[src/rtl/m_bpred.sv]
// Direct-mapped BTB with saturating per-entry direction counters for the RV32 pipeline.
// IF looks up combinationally each cycle; Ex writes back resolved branches and receives a redirect flag.
module m_bpred #(
  parameter int ENTRIES = 64,
  parameter int TAG_W   = 8,
  parameter int CNT_W   = 2,
  parameter int STAT_W  = 32
) (
  input  logic              w_clk,
  input  logic              w_rst_n,
  input  logic              w_ce,
  input  logic [31:0]       w_if_pc,
  output logic              w_pred_taken,
  output logic [31:0]       w_pred_tpc,
  input  logic              w_upd_valid,
  input  logic              w_upd_is_br,
  input  logic [31:0]       w_upd_pc,
  input  logic              w_upd_taken,
  input  logic [31:0]       w_upd_tpc,
  input  logic              w_upd_pred_taken,
  input  logic [31:0]       w_upd_pred_tpc,
  output logic              w_upd_mispred,
  output logic [STAT_W-1:0] w_nbr,
  output logic [STAT_W-1:0] w_nmiss
);

  localparam int IDX_W = $clog2(ENTRIES);
  localparam logic [CNT_W-1:0]  CNT_MAX  = {CNT_W{1'b1}};
  localparam logic [CNT_W-1:0]  CNT_ZERO = {CNT_W{1'b0}};
  localparam logic [CNT_W-1:0]  CNT_WT   = CNT_W'(2 ** (CNT_W - 1));
  localparam logic [CNT_W-1:0]  CNT_WNT  = CNT_W'(2 ** (CNT_W - 1) - 1);
  localparam logic [STAT_W-1:0] STAT_MAX = {STAT_W{1'b1}};

  logic             valid_r [ENTRIES];
  logic [TAG_W-1:0] tag_r   [ENTRIES];
  logic [CNT_W-1:0] cnt_r   [ENTRIES];
  logic [31:0]      tgt_r   [ENTRIES];
  logic [STAT_W-1:0] nbr_r;
  logic [STAT_W-1:0] nmiss_r;

  logic [IDX_W-1:0] lk_idx_s;
  logic [TAG_W-1:0] lk_tag_s;
  logic             lk_hit_s;
  logic             lk_taken_s;
  logic [31:0]      lk_tpc_s;
  logic [IDX_W-1:0] upd_idx_s;
  logic [TAG_W-1:0] upd_tag_s;
  logic             upd_hit_s;
  logic             upd_fire_s;
  logic             mispred_s;
  logic [CNT_W-1:0] upd_cnt_nxt_s;
  logic             unused_s;

  assign lk_idx_s  = w_if_pc[IDX_W+1:2];
  assign lk_tag_s  = w_if_pc[IDX_W+TAG_W+1:IDX_W+2];
  assign upd_idx_s = w_upd_pc[IDX_W+1:2];
  assign upd_tag_s = w_upd_pc[IDX_W+TAG_W+1:IDX_W+2];
  assign upd_fire_s = w_ce & w_upd_valid & w_upd_is_br;
  assign unused_s   = ^{w_if_pc, w_upd_pc};

  // Fetch-side lookup: pre-update table contents, no bypass from the Ex write port.
  always_comb begin
    lk_hit_s   = valid_r[lk_idx_s] && (tag_r[lk_idx_s] == lk_tag_s);
    lk_taken_s = lk_hit_s && cnt_r[lk_idx_s][CNT_W-1];
    if (lk_taken_s) begin
      lk_tpc_s = tgt_r[lk_idx_s];
    end else begin
      lk_tpc_s = 32'd0;
    end
  end

  // Ex-side hit detection, redirect flag and saturating next counter value.
  always_comb begin
    upd_hit_s     = valid_r[upd_idx_s] && (tag_r[upd_idx_s] == upd_tag_s);
    mispred_s     = w_upd_valid & w_upd_is_br &
                    ((w_upd_pred_taken != w_upd_taken) |
                     (w_upd_taken & (w_upd_pred_tpc != w_upd_tpc)));
    upd_cnt_nxt_s = cnt_r[upd_idx_s];
    if (w_upd_taken) begin
      if (cnt_r[upd_idx_s] != CNT_MAX) begin
        upd_cnt_nxt_s = cnt_r[upd_idx_s] + CNT_W'(1);
      end else begin
        upd_cnt_nxt_s = CNT_MAX;
      end
    end else begin
      if (cnt_r[upd_idx_s] != CNT_ZERO) begin
        upd_cnt_nxt_s = cnt_r[upd_idx_s] - CNT_W'(1);
      end else begin
        upd_cnt_nxt_s = CNT_ZERO;
      end
    end
  end

  // BTB table: train on hits, allocate only on taken misses.
  always_ff @(posedge w_clk or negedge w_rst_n) begin
    if (!w_rst_n) begin
      for (int i = 0; i < ENTRIES; i++) begin
        valid_r[i] <= 1'b0;
        tag_r[i]   <= {TAG_W{1'b0}};
        cnt_r[i]   <= CNT_WNT;
        tgt_r[i]   <= 32'd0;
      end
    end else if (upd_fire_s) begin
      if (upd_hit_s) begin
        cnt_r[upd_idx_s] <= upd_cnt_nxt_s;
        if (w_upd_taken) begin
          tgt_r[upd_idx_s] <= w_upd_tpc;
        end
      end else if (w_upd_taken) begin
        valid_r[upd_idx_s] <= 1'b1;
        tag_r[upd_idx_s]   <= upd_tag_s;
        cnt_r[upd_idx_s]   <= CNT_WT;
        tgt_r[upd_idx_s]   <= w_upd_tpc;
      end
    end
  end

  // Saturating branch and mispredict statistics for the debug path.
  always_ff @(posedge w_clk or negedge w_rst_n) begin
    if (!w_rst_n) begin
      nbr_r   <= {STAT_W{1'b0}};
      nmiss_r <= {STAT_W{1'b0}};
    end else if (upd_fire_s) begin
      if (nbr_r != STAT_MAX) begin
        nbr_r <= nbr_r + STAT_W'(1);
      end
      if (mispred_s && (nmiss_r != STAT_MAX)) begin
        nmiss_r <= nmiss_r + STAT_W'(1);
      end
    end
  end

  assign w_pred_taken  = lk_taken_s;
  assign w_pred_tpc    = lk_tpc_s;
  assign w_upd_mispred = mispred_s;
  assign w_nbr         = nbr_r;
  assign w_nmiss       = nmiss_r;

endmodule

[config.mk]
export PLATFORM = ihp-sg13g2
export DESIGN_NAME = m_bpred
export DESIGN_NICKNAME = d
export VERILOG_FILES = /design/src/rtl/m_bpred.sv
export SDC_FILE = /design/constraint.sdc
export NUM_CORES = 2
export LEC_CHECK = 0
export BUFFER_PORTS_ARGS = -buffer_cell sg13g2_buf_2
export CAP_MARGIN = 10
export CORE_MARGIN = 25
export CORE_UTILIZATION = 63
export CTS_BUF_LIST = sg13g2_buf_2 sg13g2_buf_4 sg13g2_buf_8
export CTS_CLUSTER_DIAMETER = 100
export DETAILED_ROUTE_END_ITERATION = 8
export HOLD_SLACK_MARGIN = 0.08
export MAX_ROUTING_LAYER = Metal4
export PLACE_DENSITY = 0.84
export SLEW_MARGIN = 20
export SYNTH_ARGS = -nofsm -noshare
export SYNTH_HDL_FRONTEND = slang
export SYNTH_SLANG_ARGS = --single-unit
[constraint.sdc]
create_clock -name w_clk -period 3.4 [get_ports w_clk]
set_input_delay 0.68 -clock w_clk [delete_from_list [all_inputs] [get_ports w_clk]]
set_output_delay 0.68 -clock w_clk [all_outputs]
set_load 0.01 [all_outputs]
==> run summary <==
Area added between synthesis and finish - 9.32%
Fraction of the mapped netlist area in simple logic gates - 2.74%
Initial antenna violation count - 2
Setup WS pre-CTS - -0.747 ns
Setup repair after global routing missed its margin - yes
Complex-gate fraction of the synthesized area - 2.58%
Max-fanout violation count - 2
Final critical delay including setup and external delays - 3.68 ns
Required time reported for the critical path endpoint - 2.72 ns
Endpoint of the worst-slack reg-to-reg timing path - cnt_r[104]
Outcome - complete, but fails checks
XOR/XNOR Fraction of Synth Area - 0.598%
Worst Hold Class - reg2reg
Slew headroom - 73.4%
Global Route Usage Sum - 21.4%
Fraction of synthesized cell area taken by the top area cell type - 55.7%
Synth Instances - 9152
Number of synthesized register bits - 2816
Worst setup path start - w_if_pc[4]
Remaining global-route overflow - 0
Detailed-route vias per instance - 8.33
Power Total - 0.0690 W
Synthesized cell area - 0.248 mm²
Startpoint class of the critical path - input port
Count of cells along the worst register-to-register path - 14
Detailed-routing iteration count for the pre-antenna-repair pass - 7
Vertical extent of the die - 677 µm
Number of synthesis warnings - 1
DPL Wire Length - 429000 µm
Final count of hold timing violations - 0
Root buf cell - sg13g2_buf_8
Worst Hold Slack - 0.291 ns
Final std cells w/o fill - 10.9k
Cell Pwr Density - 255 mW/mm²
Mean cell area of the mapped netlist - 27.0 µm²
Hold-fix buffers at CTS - 0
Setup WS post-layout - -0.279 ns
Starting utilization of the core area - 63.4%
Post-synth cell types - 36
Global-route wire length before repair - 825000 µm
Endpoint kind of the worst setup timing path - output pin
Detailed-route via count - 90.6k
Placer congestion estimate - 0.722
Most frequently used flop master after synthesis - sg13g2_dfrbpq_1
Critical path data arrival time - 3.00 ns
Fin nets - 11.0k
Post-Place Cells - 10.4k
Total wire length - 579000 µm
Largest clock skew in the final design - 0.0184 ns
Slew Limit Fails - 0
Quantity of I/O buffers inserted on ports - 196
Amount of wire on Metal3 after detailed routing - 258000 µm
Part of the Yosys area used for sequential elements - 55.7%
Multiplexer fraction of the synthesized cell area - 33.3%
Instance count along the most critical hold path - 1
WL/cell - 53.3 µm
Worst ir drop on vdd - 6300 µV
Clock slew at reported path FFs - 0.03 ns
Top cells by area, synth - sg13g2_dfrbpq_1 (56%), sg13g2_mux2_1 (20%), sg13g2_mux4_1 (13%), sg13g2_buf_1 (1.7%), sg13g2_a22oi_1 (1.1%)
Static Leak - 9670 nW
FMAX - 272 MHz
Critical path endpoint - w_pred_taken
CTS H-tree lvls - 6
Violations in the final reports - max-fanout violations, negative setup slack
Period utilisation layout - 108%
Slew of the pin with the lowest slew margin - 0.667 ns
Number of placement rows - 165
CTS max path bufs - 4
CTS Buf Count - 435
Overall die area - 0.458 mm²
Share of layout cells above drive strength 1 - 13.0%
Count of fill cells added during filler insertion - 15.0k
Drt drc - 0
Number of violations of the max-capacitance limit - 0
Utilization of the core after routing - 69.3%
Drt first-iter violations - 8122
Maximum number of pins on one net before global-route repair - 17
Clk sink count - 2816
Via count of the first global-routing pass - 92.2k
Register-to-Register Setup Slack - 0.79 ns
Top Ports - 233
Mapped Nets - 9287
CTS tree - built
Library cell with the largest summed area after synthesis - sg13g2_dfrbpq_1
Combinational family with the most area after synthesis - multiplexers
Clock latency on the worst-skew pair - 0.55 ns
Area inside the core boundary - 0.391 mm²
Metal4 wire length - 34700 µm
Die W - 677 µm
Critical-path maximum fanout - 8
Number of routed nets with antenna violations - 0
Number of failing setup endpoints in the final timing report - 33
TAP cells - 0
Critical register-to-register path startpoint - tag_r[195]
Wire length on Metal2 - 287000 µm
Kind of critical path - in2out
==> registers in the layout, summed over array words and instances, names as in the netlist <==
name	cells
valid_r	64
cnt_r	128
w_nmiss	32
tgt_r	2048
w_nbr	32
tag_r	512
==> per-layer routing <==
layer	share of wire, %	vias to the layer above	GRT usage [%]
Metal1	-	40400	-
Metal2	50	45900	37.9
Metal3	44	4315	24.8
Metal4	6.0	0	0.655
Metal5	0	-	-
==> synth_stat cells, types with 2 or more instances <==
library cell / count
sg13g2_dfrbpq_1: 2816
sg13g2_mux2_1: 2717
sg13g2_mux4_1: 872
sg13g2_buf_1: 589
sg13g2_buf_2: 281
sg13g2_a22oi_1: 244
sg13g2_nor2_1: 200
sg13g2_o21ai_1: 192
sg13g2_nand2_1: 157
sg13g2_inv_1: 144
sg13g2_buf_8: 107
sg13g2_buf_4: 100
sg13g2_a21oi_1: 98
sg13g2_nand2b_1: 97
sg13g2_nand3_1: 94
sg13g2_xnor2_1: 69
sg13g2_nor2b_1: 66
sg13g2_or2_1: 55
sg13g2_a221oi_1: 54
sg13g2_xor2_1: 33
sg13g2_and2_1: 31
sg13g2_a21o_1: 25
sg13g2_nand4_1: 24
sg13g2_buf_16: 18
sg13g2_nor3_1: 16
sg13g2_and4_1: 14
sg13g2_nand3b_1: 10
sg13g2_and3_1: 9
sg13g2_nor4_1: 6
sg13g2_or3_1: 6
sg13g2_inv_2: 2
sg13g2_nor4_2: 2
==> power breakdown <==
group	internal [W]	switching (W)
registers	0.0457	0.000393
logic	0.00222	0.00202
clock network	0.0101	0.00849
total	0.0581	0.0109
==> worst min-delay path by stage <==
stage	startpoint	to
finish	w_nmiss[14]	w_nmiss[14]
global route	w_upd_tpc[11]	tgt_r[811]
CTS	w_ce	w_nmiss[31]
detailed placement	cnt_r[76]	cnt_r[76]
global placement	w_nbr[10]	w_nbr[10]
floorplan	cnt_r[52]	cnt_r[52]
==> placed cells by master, fill, tap and decap left out, types with 9 or more instances in the layout <==
| cell type | instances |
|---|---|
| sg13g2_a21o_1 | 25 |
| sg13g2_a21oi_1 | 95 |
| sg13g2_a221oi_1 | 54 |
| sg13g2_a22oi_1 | 244 |
| sg13g2_and2_1 | 30 |
| sg13g2_and3_1 | 9 |
| sg13g2_and4_1 | 14 |
| sg13g2_buf_1 | 1448 |
| sg13g2_buf_16 | 30 |
| sg13g2_buf_2 | 539 |
| sg13g2_buf_4 | 113 |
| sg13g2_buf_8 | 681 |
| sg13g2_dfrbpq_1 | 2816 |
| sg13g2_inv_1 | 144 |
| sg13g2_mux2_1 | 2716 |
| sg13g2_mux4_1 | 872 |
| sg13g2_nand2_1 | 157 |
| sg13g2_nand2b_1 | 97 |
| sg13g2_nand3_1 | 94 |
| sg13g2_nand3b_1 | 10 |
| sg13g2_nand4_1 | 24 |
| sg13g2_nor2_1 | 181 |
| sg13g2_nor2_2 | 20 |
| sg13g2_nor2b_1 | 53 |
| sg13g2_nor2b_2 | 14 |
| sg13g2_nor3_1 | 16 |
| sg13g2_o21ai_1 | 192 |
| sg13g2_or2_1 | 55 |
| sg13g2_xnor2_1 | 69 |
| sg13g2_xor2_1 | 33 |
==> kinds of logic after synthesis <==
kind of cell,count (synthesis)
compound gates,613
xor+xnor,102
buf+inv,1242
flops,2816
mux,3589
simple gates,790
==> stage by stage <==
step | cell area (µm²) | setup TNS [ns]
final | 271000 | -8.15
after floorplan | 248000 | 0
after detailed placement | 259000 | -150.81
after global placement | 259000 | -20.81
after CTS | 270000 | -7.59
after global routing | 271000 | -12.10
==> repair_timing <==
item                       CTS  global route
setup endpoints to repair   33            33
hold endpoints to repair     0             0
setup buffers               13            11
pin swaps                   17             7
resized for setup           77            28
==> critical path: stages <==
cell and delay (ns):
sg13g2_buf_16 0.06, sg13g2_buf_16 0.07, sg13g2_buf_1 0.08, sg13g2_buf_8 0.09, sg13g2_mux4_1 0.29, sg13g2_mux4_1 0.27, sg13g2_mux4_1 0.23, sg13g2_xnor2_1 0.11
sg13g2_nand2_1 0.09, sg13g2_nor4_2 0.09, sg13g2_nand4_1 0.33, sg13g2_buf_8 0.21, sg13g2_buf_16 0.11, sg13g2_buf_16 0.09, sg13g2_buf_8 0.08, sg13g2_inv_8 0.02
sg13g2_buf_8 0.06
==> layout make-up <==
| class | count | area [µm²] | area share, % |
|---|---|---|---|
| inverters | 147 | 822 | 0.304 |
| repair buffers | 2345 | 23500 | 8.67 |
| flip-flops and latches | 2816 | 138000 | 51.0 |
| multi-input cells | 5094 | 97300 | 36.0 |
| clock inverters | 3 | 41.7 | 0.0154 |
| clock buffers | 466 | 11000 | 4.06 |
| diodes | 6 | 32.7 | 0.0121 |
No activity file was read; power rests on OpenSTA's default activity.
